[src/rtl/iter_ctrl_if.sv]
// Bundle between the Bellman-Ford top-level controller and the iteration
// controller. The controller side (master) drives state code, graph sizes
// and the relax-compare pulse; iter_ctrl (slave) returns edge index,
// pass count and pass-result flags.
//
// Handshake: relaxValid is a single-cycle pulse meaning "the compare result
// for edge edgeAddr is valid now"; relaxUpdated is only meaningful while
// relaxValid is high. iter_ctrl answers one cycle later with either goS8
// (a one-cycle pulse: next edge ready) or iterDone (a level: pass complete).
interface iter_ctrl_if #(
  parameter int EDGE_AW = 8,
  parameter int NODE_W  = 8
);
  logic [4:0]         fsm_state;
  logic [EDGE_AW-1:0] numEdges;
  logic [NODE_W-1:0]  numNodes;
  logic               relaxValid;
  logic               relaxUpdated;
  logic [EDGE_AW-1:0] edgeAddr;
  logic [NODE_W-1:0]  iterCount;
  logic               goS8;
  logic               iterDone;
  logic               iterStop;
  logic               negCycle;
  logic               updatedFlag;
  logic [1:0]         phase;

  modport master (
    output fsm_state, numEdges, numNodes, relaxValid, relaxUpdated,
    input  edgeAddr, iterCount, goS8, iterDone, iterStop, negCycle,
           updatedFlag, phase
  );

  modport slave (
    input  fsm_state, numEdges, numNodes, relaxValid, relaxUpdated,
    output edgeAddr, iterCount, goS8, iterDone, iterStop, negCycle,
           updatedFlag, phase
  );
endinterface

[src/rtl/iter_ctrl.sv]
// Relaxation-pass controller: walks edgeAddr over all edges of the graph,
// accumulates whether any distance improved in the pass, counts passes and
// flags convergence or a negative cycle. All outputs come from registers.
module iter_ctrl #(
  parameter int EDGE_AW = 8,
  parameter int NODE_W  = 8
) (
  input logic         clock,
  input logic         reset,
  iter_ctrl_if.slave  bus
);

  typedef enum logic [1:0] {
    IDLE = 2'd0,
    SCAN = 2'd1,
    DONE = 2'd2
  } phase_t;

  phase_t             phase_q, phase_d;
  logic [EDGE_AW-1:0] edge_q, edge_d;
  logic [NODE_W-1:0]  iter_q, iter_d;
  logic               gos8_q, gos8_d;
  logic               done_q, done_d;
  logic               stop_q, stop_d;
  logic               neg_q, neg_d;
  logic               upd_q, upd_d;

  // Pass count + 1 kept one bit wider so saturation and the numNodes
  // comparison both see the true sum.
  logic [NODE_W:0]    iter_inc;
  logic [NODE_W-1:0]  iter_sat;
  logic               upd_any;
  logic               last_edge;

  // State register; reset overrides everything else.
  always_ff @(posedge clock) begin
    if (reset) begin
      phase_q <= IDLE;
      edge_q  <= '0;
      iter_q  <= '0;
      gos8_q  <= 1'b0;
      done_q  <= 1'b0;
      stop_q  <= 1'b0;
      neg_q   <= 1'b0;
      upd_q   <= 1'b0;
    end else begin
      phase_q <= phase_d;
      edge_q  <= edge_d;
      iter_q  <= iter_d;
      gos8_q  <= gos8_d;
      done_q  <= done_d;
      stop_q  <= stop_d;
      neg_q   <= neg_d;
      upd_q   <= upd_d;
    end
  end

  // Next-state: clear on state 0/1, start a pass on 6, advance on relax pulses in 10.
  always_comb begin
    phase_d   = phase_q;
    edge_d    = edge_q;
    iter_d    = iter_q;
    gos8_d    = 1'b0;
    done_d    = done_q;
    stop_d    = stop_q;
    neg_d     = neg_q;
    upd_d     = upd_q;
    iter_inc  = {1'b0, iter_q} + {{NODE_W{1'b0}}, 1'b1};
    iter_sat  = iter_inc[NODE_W] ? iter_q : iter_inc[NODE_W-1:0];
    upd_any   = upd_q | bus.relaxUpdated;
    // ">=" rather than "==" keeps edgeAddr from ever running past the end.
    last_edge = (edge_q >= (bus.numEdges - EDGE_AW'(1)));

    if (bus.fsm_state == 5'd0 || bus.fsm_state == 5'd1) begin
      phase_d = IDLE;
      edge_d  = '0;
      iter_d  = '0;
      done_d  = 1'b0;
      stop_d  = 1'b0;
      neg_d   = 1'b0;
      upd_d   = 1'b0;
    end else if (bus.fsm_state == 5'd6 && phase_q != SCAN) begin
      phase_d = SCAN;
      edge_d  = '0;
      done_d  = 1'b0;
      stop_d  = 1'b0;
      neg_d   = 1'b0;
      upd_d   = 1'b0;
    end else if (phase_q == SCAN && bus.fsm_state == 5'd10) begin
      if (bus.numEdges == '0) begin
        // Empty graph: the pass is trivially complete and converged.
        phase_d = DONE;
        iter_d  = iter_sat;
        done_d  = 1'b1;
        stop_d  = 1'b1;
        neg_d   = 1'b0;
      end else if (bus.relaxValid) begin
        upd_d = upd_any;
        if (!last_edge) begin
          edge_d = edge_q + EDGE_AW'(1);
          gos8_d = 1'b1;
        end else begin
          phase_d = DONE;
          iter_d  = iter_sat;
          done_d  = 1'b1;
          stop_d  = !upd_any;
          neg_d   = upd_any && (iter_inc == {1'b0, bus.numNodes});
        end
      end
    end
  end

  assign bus.edgeAddr    = edge_q;
  assign bus.iterCount   = iter_q;
  assign bus.goS8        = gos8_q;
  assign bus.iterDone    = done_q;
  assign bus.iterStop    = stop_q;
  assign bus.negCycle    = neg_q;
  assign bus.updatedFlag = upd_q;
  assign bus.phase       = phase_q;

endmodule

[src/flat_wrapper.sv]
// flat-port wrapper written by rule: the top's interface ports become plain ports
module iter_ctrl_flat 
#(
  parameter int EDGE_AW = 8,
  parameter int NODE_W  = 8
)
  (clock, reset, bus_fsm_state, bus_numEdges, bus_numNodes, bus_relaxValid, bus_relaxUpdated, bus_edgeAddr, bus_iterCount, bus_goS8, bus_iterDone, bus_iterStop, bus_negCycle, bus_updatedFlag, bus_phase);
  iter_ctrl_if #(.EDGE_AW(EDGE_AW), .NODE_W(NODE_W)) bus_i ();
  input logic clock;
  input logic reset;
  input wire logic [$bits(bus_i.fsm_state)-1:0] bus_fsm_state;
  input wire logic [$bits(bus_i.numEdges)-1:0] bus_numEdges;
  input wire logic [$bits(bus_i.numNodes)-1:0] bus_numNodes;
  input wire logic [$bits(bus_i.relaxValid)-1:0] bus_relaxValid;
  input wire logic [$bits(bus_i.relaxUpdated)-1:0] bus_relaxUpdated;
  output wire logic [$bits(bus_i.edgeAddr)-1:0] bus_edgeAddr;
  output wire logic [$bits(bus_i.iterCount)-1:0] bus_iterCount;
  output wire logic [$bits(bus_i.goS8)-1:0] bus_goS8;
  output wire logic [$bits(bus_i.iterDone)-1:0] bus_iterDone;
  output wire logic [$bits(bus_i.iterStop)-1:0] bus_iterStop;
  output wire logic [$bits(bus_i.negCycle)-1:0] bus_negCycle;
  output wire logic [$bits(bus_i.updatedFlag)-1:0] bus_updatedFlag;
  output wire logic [$bits(bus_i.phase)-1:0] bus_phase;
  assign bus_i.fsm_state = bus_fsm_state;
  assign bus_i.numEdges = bus_numEdges;
  assign bus_i.numNodes = bus_numNodes;
  assign bus_i.relaxValid = bus_relaxValid;
  assign bus_i.relaxUpdated = bus_relaxUpdated;
  assign bus_edgeAddr = bus_i.edgeAddr;
  assign bus_iterCount = bus_i.iterCount;
  assign bus_goS8 = bus_i.goS8;
  assign bus_iterDone = bus_i.iterDone;
  assign bus_iterStop = bus_i.iterStop;
  assign bus_negCycle = bus_i.negCycle;
  assign bus_updatedFlag = bus_i.updatedFlag;
  assign bus_phase = bus_i.phase;
  iter_ctrl #(.EDGE_AW(EDGE_AW), .NODE_W(NODE_W)) u_core (.clock(clock), .reset(reset), .bus(bus_i));
endmodule
[config.mk]
export PLATFORM = asap7
export DESIGN_NAME = iter_ctrl_flat
export DESIGN_NICKNAME = d
export VERILOG_FILES = /design/src/rtl/iter_ctrl_if.sv /design/src/rtl/iter_ctrl.sv /design/src/flat_wrapper.sv
export SDC_FILE = /design/constraint.sdc
export NUM_CORES = 1
export LEC_CHECK = 0
export BUFFER_PORTS_ARGS = -buffer_cell BUFx4_ASAP7_75t_R
export CAP_MARGIN = 20
export CORE_ASPECT_RATIO = 1.1
export CORE_MARGIN = 0.75
export CORE_UTILIZATION = 50
export CORNER = TC
export CTS_CLUSTER_DIAMETER = 10
export DETAILED_ROUTE_END_ITERATION = 8
export PLACE_DENSITY = 0.87
export SETUP_SLACK_MARGIN = 5.0
export SLEW_MARGIN = 20
export SYNTH_ARGS = -nofsm -noshare
export SYNTH_HDL_FRONTEND = slang
export SYNTH_SLANG_ARGS = --single-unit
[constraint.sdc]
# times in ps, capacitances in fF
create_clock -name clock -period 380 [get_ports clock]
set_input_delay 19 -clock clock [delete_from_list [all_inputs] [get_ports clock]]
set_output_delay 19 -clock clock [all_outputs]
set_load 5 [all_outputs]
==> impl_metrics.json, run 1 <==
{
  "cellPowerDensity_mw_per_mm2": 3780,
  "insertedDiodeCount": 0,
  "cpMaxStageDelayCell": "DFFHQNx1",
  "hold_path_depth": 4,
  "yosysSeqAreaShare_pct": 24.4,
  "critPathKind": "flop to flop",
  "fin_area_um2": 32.8,
  "grt_overflow_total": 0,
  "yosysWarnings": 1,
  "drc": 0,
  "yosys.cell_types.count": 31,
  "synthTopCellsByArea": "DFFHQNx1, OA31x2, INVx1",
  "critPathLaunchType": "flop",
  "synthCells": 217,
  "fin_total_pwr_w": 0.000124,
  "yosysTopAreaCell": "DFFHQNx1",
  "final_nets": 293,
  "syn2layout_area_growth_pct": 24.8,
  "period_share_pct": 91.3,
  "layout-drive-gt1-share_pct": 44.9,
  "timing.rr.end": "u_core.bus.edgeAddr[0]$_SDFFE_PP0P_",
  "syn_nets": 242,
  "core_area_um2": 50.0,
  "finClkSkew_ps": 5.84,
  "min-delay-start": "bus_relaxUpdated",
  "crit_required_ps": 421,
  "tightestPinTransition_ps": 75.9,
  "yosysTopAreaCellShare_pct": 24.4,
  "track_usage_pct": 8.35,
  "clock-sinks": 22,
  "r2r_slack_ps": 33,
  "dieArea_um2": 76.7,
  "clockRootBuffer": "BUFx2",
  "grt_pass1_vias": 2027,
  "leakagePower_nw": 32.1,
  "setup_viol": 0,
  "postCtsSetupRepairBufs": 0,
  "synth-seq-cells": 22,
  "layout_setup_ws_ps": 33.1,
  "setup.worst_path.end_class": "flop",
  "hold_viol_final": 0,
  "fill_cells": 240,
  "cp.arrival_ps": 388,
  "vias": 2138,
  "syn_area_um2": 26.3,
  "layout_commonest_cell": "BUFx4",
  "cp_cell_sequence": "INVx1 -> OA211x2 -> OR4x1 -> AO21x1 -> AO21x1 -> AO211x2 -> XNOR2x2 -> AND2x2",
  "clk_latency_ps": 50,
  "hold_buffers": 0,
  "ant_nets": 0,
  "drv_slew": 0,
  "io_buffers": 47,
  "final_cell_mix": "BUFx4, INVx1, DFFHQNx1",
  "grt_pass1_wl_um": 840,
  "grt_start_max_net_pins": 15,
  "r2r_start": "u_core.bus.edgeAddr[0]$_SDFFE_PP0P_",
  "ios": 48,
  "reg2reg_depth": 8,
  "htreeDepth": 1,
  "wl_per_cell_um": 1.53,
  "cts_buffers": 3,
  "viasPerCell": 6.66,
  "fin_tns_setup_ps": 0,
  "cts_tree": "done",
  "max_stage_delay_ps": 73,
  "ir_worst_vdd_uv": 1430,
  "cts_buffer_depth": 2,
  "max-slew-margin-rel_pct": 76.3,
  "cts_resized": 0,
  "outcome": "completed",
  "drt-pass1-iter-count": 4,
  "fp.dieH_um": 9.11,
  "rsz0062_at_grt": "no",
  "preCtsSetupSlack_ps": 4.75,
  "finalWeightedCongestion": 0.528,
  "cap_violations": 0,
  "max_freq_mhz": 2880,
  "postPlaceCellArea_um2": 32.5,
  "cpMostUsedCell": "AO21x1",
  "wirelength_um": 492,
  "path_clk_slew_ps": 43,
  "critical_path.max_fanout": 13,
  "dp_hpwl_um": 419,
  "start_util_pct": 52.6,
  "avgSynthCellArea_um2": 0.121,
  "fp.dieW_um": 8.42,
  "num_rows": 27,
  "period_needed_ps": 347,
  "drt_iter0_markers": 31,
  "hp-class": "primary input to flop",
  "worstHoldEndpoint": "u_core.bus.iterStop$_SDFFE_PP0P_"
}
-- metrics by stage --
stage	utilization (%)	hold WS, ps	cells
floorplan	-	35.2	217
global placement	65.1	60.1	317
detailed placement	65.1	62.3	317
CTS	65.7	2.20	321
global route	65.7	1.65	321
finish	65.7	1.85	321
-- critical path: cells and delay by family, from the launching register on --
| family | cells | cell delay, ps |
|---|---|---|
| compound gates | 4 | 144 |
| flops | 1 | 72 |
| simple gates | 2 | 57 |
| xor+xnor | 1 | 37 |
| buf+inv | 1 | 26 |
-- state kept, by name, indices dropped and copies added, names as in the netlist --
register / count
u_core.bus.edgeAddr: 8
u_core.bus.phase: 2
u_core.bus.updatedFlag: 1
u_core.bus.goS8: 1
u_core.bus.iterCount: 8
u_core.bus.negCycle: 1
u_core.bus.iterStop: 1
-- area by class of cell --
type | instances | area, um^2 | share of cell area, %
Multi-Input combinational cell | 153 | 17.7 | 54.0
Clock buffer | 3 | 0.219 | 0.666
Tap cell | 54 | 1.57 | 4.80
Sequential cell | 22 | 6.42 | 19.5
Timing Repair Buffer | 52 | 5.23 | 15.9
Clock inverter | 1 | 0.0729 | 0.222
Inverter | 36 | 1.57 | 4.80
-- synth_stat cells --
library cell / count
OA22x2: 1
XNOR2x2: 9
XOR2x2: 5
OR5x1: 7
AND2x2: 8
OAI21x1: 8
AND3x1: 16
BUFx2: 4
OA31x2: 9
AO31x2: 2
OR3x1: 14
NAND2x1: 6
DFFHQNx1: 22
AND4x1: 3
AND5x1: 3
OA33x2: 1
OA21x2: 13
OR2x2: 7
NAND3x1: 2
AO21x1: 8
OA211x2: 7
AO32x1: 1
INVx1: 36
AOI211x1: 1
AO221x1: 1
BUFx6f: 2
OR4x1: 6
AO211x2: 1
AOI21x1: 7
OR4x2: 1
NOR2x1: 6
-- where the power goes --
group          internal (W)  leakage, nW  switching, W   total, W
sequential        0.0000679         4.81  0.0000000377  0.0000680
combinational     0.0000138         27.0     0.0000109  0.0000247
clock            0.00000933        0.281     0.0000222  0.0000316
-- worst max path at each step --
stage / slack [ps] / end / cells after the start / from
finish: 33 / u_core.bus.edgeAddr[0]$_SDFFE_PP0P_ / 8 / u_core.bus.edgeAddr[0]$_SDFFE_PP0P_
floorplan: 27 / u_core.bus.edgeAddr[7]$_SDFFE_PP0P_ / 9 / u_core.bus.edgeAddr[0]$_SDFFE_PP0P_
global placement: 8 / u_core.bus.negCycle$_SDFFE_PP0P_ / 9 / bus_numEdges[3]
CTS: 33 / u_core.bus.edgeAddr[0]$_SDFFE_PP0P_ / 8 / u_core.bus.edgeAddr[0]$_SDFFE_PP0P_
global route: 24 / u_core.bus.edgeAddr[0]$_SDFFE_PP0P_ / 8 / u_core.bus.edgeAddr[0]$_SDFFE_PP0P_
detailed placement: 5 / u_core.bus.iterCount[2]$_SDFFE_PP0P_ / 9 / bus_numEdges[3]
-- logic make-up (layout without fill, tap and decap cells) --
| logic type | Yosys count | after routing | share of synthesized area [%] |
|---|---|---|---|
| compound gates | 60 | 60 | 30.4 |
| xor+xnor | 14 | 14 | 8.53 |
| buf+inv | 42 | 92 | 8.20 |
| flops | 22 | 22 | 24.4 |
| simple gates | 79 | 79 | 28.5 |
-- per-layer routing --
layer  global-route usage, %  vias up  routed length, um
M1                         -      878                  -
M2                      17.3     1129                175
M3                      18.9      108                264
M4                      2.55       23                 40
M5                      1.12        0                 11
M6                         0        0                  0
M7                         0        -                  0
No activity file was read; power rests on OpenSTA's default activity.
==> run 2: changes to the inputs <==
--- a/config.mk
+++ b/config.mk
@@ -13,9 +13,8 @@
 export CORNER = TC
 export CTS_CLUSTER_DIAMETER = 10
 export DETAILED_ROUTE_END_ITERATION = 8
-export PLACE_DENSITY = 0.87
+export PLACE_DENSITY = 0.8
 export SETUP_SLACK_MARGIN = 5.0
-export SLEW_MARGIN = 20
 export SYNTH_ARGS = -nofsm -noshare
 export SYNTH_HDL_FRONTEND = slang
 export SYNTH_SLANG_ARGS = --single-unit
==> impl_metrics.json, run 2 (synthesis gave the netlist of run 1 again) <==
{
  "ir_worst_vdd_uv": 1630,
  "dp_hpwl_um": 415,
  "dieArea_um2": 76.7,
  "max-slew-margin-rel_pct": 76.2,
  "clk_latency_ps": 49,
  "io_buffers": 47,
  "cpMaxStageDelayCell": "DFFHQNx1",
  "clock-sinks": 22,
  "grt_overflow_total": 0,
  "viasPerCell": 6.67,
  "fin_area_um2": 32.8,
  "num_rows": 27,
  "setup.worst_path.end_class": "flop",
  "final_nets": 292,
  "cts_resized": 0,
  "drt-pass1-iter-count": 2,
  "track_usage_pct": 8.24,
  "ios": 48,
  "wirelength_um": 500,
  "cts_buffers": 3,
  "cp.arrival_ps": 385,
  "layout_setup_ws_ps": 36.1,
  "critPathLaunchType": "flop",
  "hold_buffers": 0,
  "hp-class": "primary input to flop",
  "ant_nets": 0,
  "preCtsSetupSlack_ps": 6.15,
  "fin_tns_setup_ps": 0,
  "hold_viol_final": 0,
  "grt_pass1_wl_um": 812,
  "layout-drive-gt1-share_pct": 44.7,
  "drv_slew": 0,
  "fp.dieH_um": 9.11,
  "path_clk_slew_ps": 40,
  "period_share_pct": 90.5,
  "leakagePower_nw": 32.1,
  "wl_m4_um": 34,
  "outcome": "completed",
  "dr_wl_m3_um": 256,
  "insertedDiodeCount": 0,
  "m2_length_um": 188,
  "cap_violations": 0,
  "wl_per_cell_um": 1.56,
  "cp_top_family": "compound AO/OA/AOI/OAI gates",
  "cp_cell_sequence": "INVx1 -> OA211x2 -> OR4x1 -> AO21x1 -> AO21x1 -> AO211x2 -> XNOR2x2 -> AND2x2",
  "fp.dieW_um": 8.42,
  "grt_pass1_vias": 2002,
  "critPathKind": "flop to flop",
  "setup_viol": 0,
  "finClkSkew_ps": 4.99,
  "tightestPinTransition_ps": 76.2,
  "final_cell_mix": "BUFx4, INVx1, DFFHQNx1",
  "drt_iter0_markers": 30,
  "crit_required_ps": 422,
  "postPlaceCellArea_um2": 32.5,
  "rsz0062_at_grt": "no",
  "cpMostUsedCell": "AO21x1",
  "critical_path.max_fanout": 13,
  "cellPowerDensity_mw_per_mm2": 3880,
  "timing.hold.ws_ps": 4.43,
  "cts_buffer_depth": 2,
  "layout_commonest_cell": "BUFx4",
  "path_buf_inv": 1,
  "cts_tree": "done",
  "core_area_um2": 50.0,
  "postCtsSetupRepairBufs": 0,
  "max_freq_mhz": 2910,
  "vias": 2134,
  "period_needed_ps": 344,
  "start_util_pct": 52.6,
  "syn2layout_area_growth_pct": 24.6,
  "clockRootBuffer": "BUFx2",
  "drc": 0,
  "htreeDepth": 1,
  "grt_start_max_net_pins": 15,
  "max_stage_delay_ps": 79,
  "finalWeightedCongestion": 0.515
}
[run 2: changes by cell type in the layout (fill, tap and decap cells not counted), sizes merged]
cell  change
INV       -1
[run 2: final timing paths]
kind	start	end	slack, ps	depth (start not counted)
setup / recovery	u_core.bus.edgeAddr[2]$_SDFFE_PP0P_	u_core.bus.edgeAddr[0]$_SDFFE_PP0P_	36	8
hold / removal	bus_relaxUpdated	u_core.bus.iterStop$_SDFFE_PP0P_	4	4
setup reg to reg	u_core.bus.edgeAddr[2]$_SDFFE_PP0P_	u_core.bus.edgeAddr[0]$_SDFFE_PP0P_	36	8
hold reg to reg	u_core.bus.iterStop$_SDFFE_PP0P_	u_core.bus.iterStop$_SDFFE_PP0P_	61	1
[run 2: power by group]
part           internal, W  switching, W
logic            0.0000136     0.0000109
clock network    0.0000130     0.0000217
registers        0.0000679  0.0000000379
total            0.0000945     0.0000326
[run 2: per-stage QoR]
| step | power (W) | util [%] | std cells |
|---|---|---|---|
| after floorplan | 0.0000854 | - | 217 |
| after global placement | 0.0000955 | 64.9 | 316 |
| after detailed placement | 0.0000956 | 64.9 | 316 |
| after CTS | 0.000127 | 65.6 | 320 |
| after global routing | 0.000130 | 65.6 | 320 |
| final | 0.000127 | 65.6 | 320 |
[run 2: layer usage]
| metal | GRT usage, % | part of all wire, % | up-vias |
|---|---|---|---|
| M6 | 0 | 0 | 0 |
| M4 | 2.27 | 6.8 | 30 |
| M1 | - | - | 876 |
| M7 | 0 | 0 | - |
| M2 | 16.8 | 38 | 1116 |
| M5 | 2.11 | 4.0 | 0 |
| M3 | 18.3 | 51 | 112 |
[run 2: tightest hold or removal path: stages]
cell      delay, ps
BUFx4            21
OAI21x1          10
NOR2x1           12
AOI211x1         11
[run 2: layout make-up]
cell class	count	area, um^2
inverters	36	1.57
clock buffers	4	0.335
fillers	281	17.2
well taps	54	1.57
repair buffers	51	5.15
multi-input cells	153	17.7
flip-flops and latches	22	6.42
==> run 3: changes to the inputs <==
--- a/config.mk
+++ b/config.mk
@@ -11,6 +11,7 @@
 export CORE_MARGIN = 0.75
 export CORE_UTILIZATION = 50
 export CORNER = TC
+export CTS_BUF_LIST = BUFx4_ASAP7_75t_R BUFx8_ASAP7_75t_R
 export CTS_CLUSTER_DIAMETER = 10
 export DETAILED_ROUTE_END_ITERATION = 8
 export PLACE_DENSITY = 0.8
==> impl_metrics.json, run 3 (synthesis gave the netlist of run 1 again) <==
{
  "vias": 2152,
  "hold_path_depth": 4,
  "period_needed_ps": 340,
  "fp.dieW_um": 8.42,
  "cp.arrival_ps": 392,
  "grt_pass1_vias": 2003,
  "period_share_pct": 89.4,
  "cts_resized": 0,
  "r2r_start": "u_core.bus.edgeAddr[2]$_SDFFE_PP0P_",
  "reg2reg_depth": 8,
  "finalNonFillerCells": 320,
  "ant_nets": 0,
  "fin_tns_setup_ps": 0,
  "cellPowerDensity_mw_per_mm2": 4170,
  "dr_wl_m3_um": 258,
  "clk_latency_ps": 53,
  "grt_pass1_wl_um": 812,
  "drc": 0,
  "place_inst": 316,
  "hold_viol_final": 0,
  "layout-drive-gt1-share_pct": 44.7,
  "rsz0062_at_grt": "no",
  "ir_worst_vdd_uv": 1700,
  "finalWeightedCongestion": 0.515,
  "cts_buffer_depth": 2,
  "dp_hpwl_um": 415,
  "layout_commonest_cell": "BUFx4",
  "grt_start_max_net_pins": 15,
  "cp_cell_sequence": "INVx1 -> OA211x2 -> OR4x1 -> AO21x1 -> AO21x1 -> AO211x2 -> OA211x2 -> AO21x1",
  "cts_buffers": 3,
  "drt-pass1-iter-count": 2,
  "setup_viol": 0,
  "tightestPinTransition_ps": 76.2,
  "cpMaxStageDelayCell": "DFFHQNx1",
  "r2r_slack_ps": 40,
  "wirelength_um": 501,
  "final_nets": 292,
  "m2_length_um": 186,
  "fin_area_um2": 32.9,
  "drt_iter0_markers": 28,
  "leakagePower_nw": 32.3,
  "hp-class": "primary input to flop",
  "grt_overflow_total": 0,
  "critPathKind": "flop to flop",
  "wl_per_cell_um": 1.57,
  "preCtsSetupSlack_ps": 6.15,
  "drv_slew": 0,
  "max-slew-margin-rel_pct": 76.2,
  "htreeDepth": 1,
  "min-delay-start": "bus_relaxUpdated",
  "max_stage_delay_ps": 74,
  "cap_violations": 0,
  "crit_required_ps": 432,
  "timing.rr.end": "u_core.bus.edgeAddr[1]$_SDFFE_PP0P_",
  "clockRootBuffer": "BUFx4",
  "insertedDiodeCount": 0,
  "io_buffers": 47,
  "ios": 48,
  "track_usage_pct": 8.24,
  "critPathLaunchType": "flop",
  "cts_tree": "done",
  "postCtsSetupRepairBufs": 0,
  "wl_m4_um": 36,
  "final_cell_mix": "BUFx4, INVx1, DFFHQNx1",
  "setup.worst_path.end_class": "flop",
  "cpMostUsedCell": "AO21x1",
  "viasPerCell": 6.73,
  "hold_buffers": 0,
  "num_rows": 27,
  "worstHoldEndpoint": "u_core.bus.iterStop$_SDFFE_PP0P_",
  "outcome": "completed",
  "start_util_pct": 52.6,
  "syn2layout_area_growth_pct": 25.2,
  "layout_setup_ws_ps": 40.2,
  "finClkSkew_ps": 2.71,
  "postPlaceCellArea_um2": 32.5,
  "dieArea_um2": 76.7,
  "max_freq_mhz": 2940,
  "fin_total_pwr_w": 0.000137,
  "critical_path.max_fanout": 13,
  "path_clk_slew_ps": 25,
  "fp.dieH_um": 9.11,
  "clock-sinks": 22,
  "core_area_um2": 50.0
}
[run 3: changes by cell type in the layout (fill, tap and decap cells not counted)]
cell	delta
BUFx2	-3
BUFx4	+3
BUFx4f	-1
BUFx8	+1
[run 3: stage by stage]
step	utilization [%]	hold WS, ps
6_report	65.9	4.47
5_1_grt	65.9	5.69
4_1_cts	65.9	3.53
3_5_place_dp	64.9	60.9
3_3_place_gp	64.9	60.2
2_1_floorplan	-	35.2
[run 3: per-layer routing]
metal  vias to the layer above  share of wire [%]  global-route usage, %
M1                         876                  -                      -
M2                        1132                 37                   16.8
M3                         114                 51                   18.3
M4                          30                7.2                   2.27
M5                           0                3.8                   2.11
M6                           0                  0                      0
M7                           -                  0                      0
[run 3: worst max-delay path: cells and delay by family, from the launching register on]
family	cells	cell delay, ps
simple gates	1	38
compound gates	6	201
flops	1	74
buf+inv	1	23
[run 3: cell type report]
| type | instances | area (um^2) |
|---|---|---|
| clock buffers | 4 | 0.481 |
| fillers | 281 | 17.1 |
| repair buffers | 51 | 5.15 |
| multi-input cells | 153 | 17.7 |
| inverters | 36 | 1.57 |
| well taps | 54 | 1.57 |
| flip-flops and latches | 22 | 6.42 |
[run 3: where the power goes]
group | internal, W | total, W | switching [W]
registers | 0.0000681 | 0.0000682 | 0.0000000379
logic | 0.0000136 | 0.0000245 | 0.0000109
clock network | 0.0000231 | 0.0000448 | 0.0000216
[run 3: worst max path at each step]
stage / depth (start not counted) / endpoint / slack [ps] / start
3_5_place_dp: 9 / u_core.bus.iterCount[2]$_SDFFE_PP0P_ / 6 / bus_numEdges[3]
2_1_floorplan: 9 / u_core.bus.edgeAddr[7]$_SDFFE_PP0P_ / 27 / u_core.bus.edgeAddr[0]$_SDFFE_PP0P_
3_3_place_gp: 9 / u_core.bus.negCycle$_SDFFE_PP0P_ / 9 / bus_numEdges[3]
5_1_grt: 8 / u_core.bus.edgeAddr[1]$_SDFFE_PP0P_ / 31 / u_core.bus.edgeAddr[2]$_SDFFE_PP0P_
6_report: 8 / u_core.bus.edgeAddr[1]$_SDFFE_PP0P_ / 40 / u_core.bus.edgeAddr[2]$_SDFFE_PP0P_
4_1_cts: 8 / u_core.bus.edgeAddr[1]$_SDFFE_PP0P_ / 41 / u_core.bus.edgeAddr[2]$_SDFFE_PP0P_
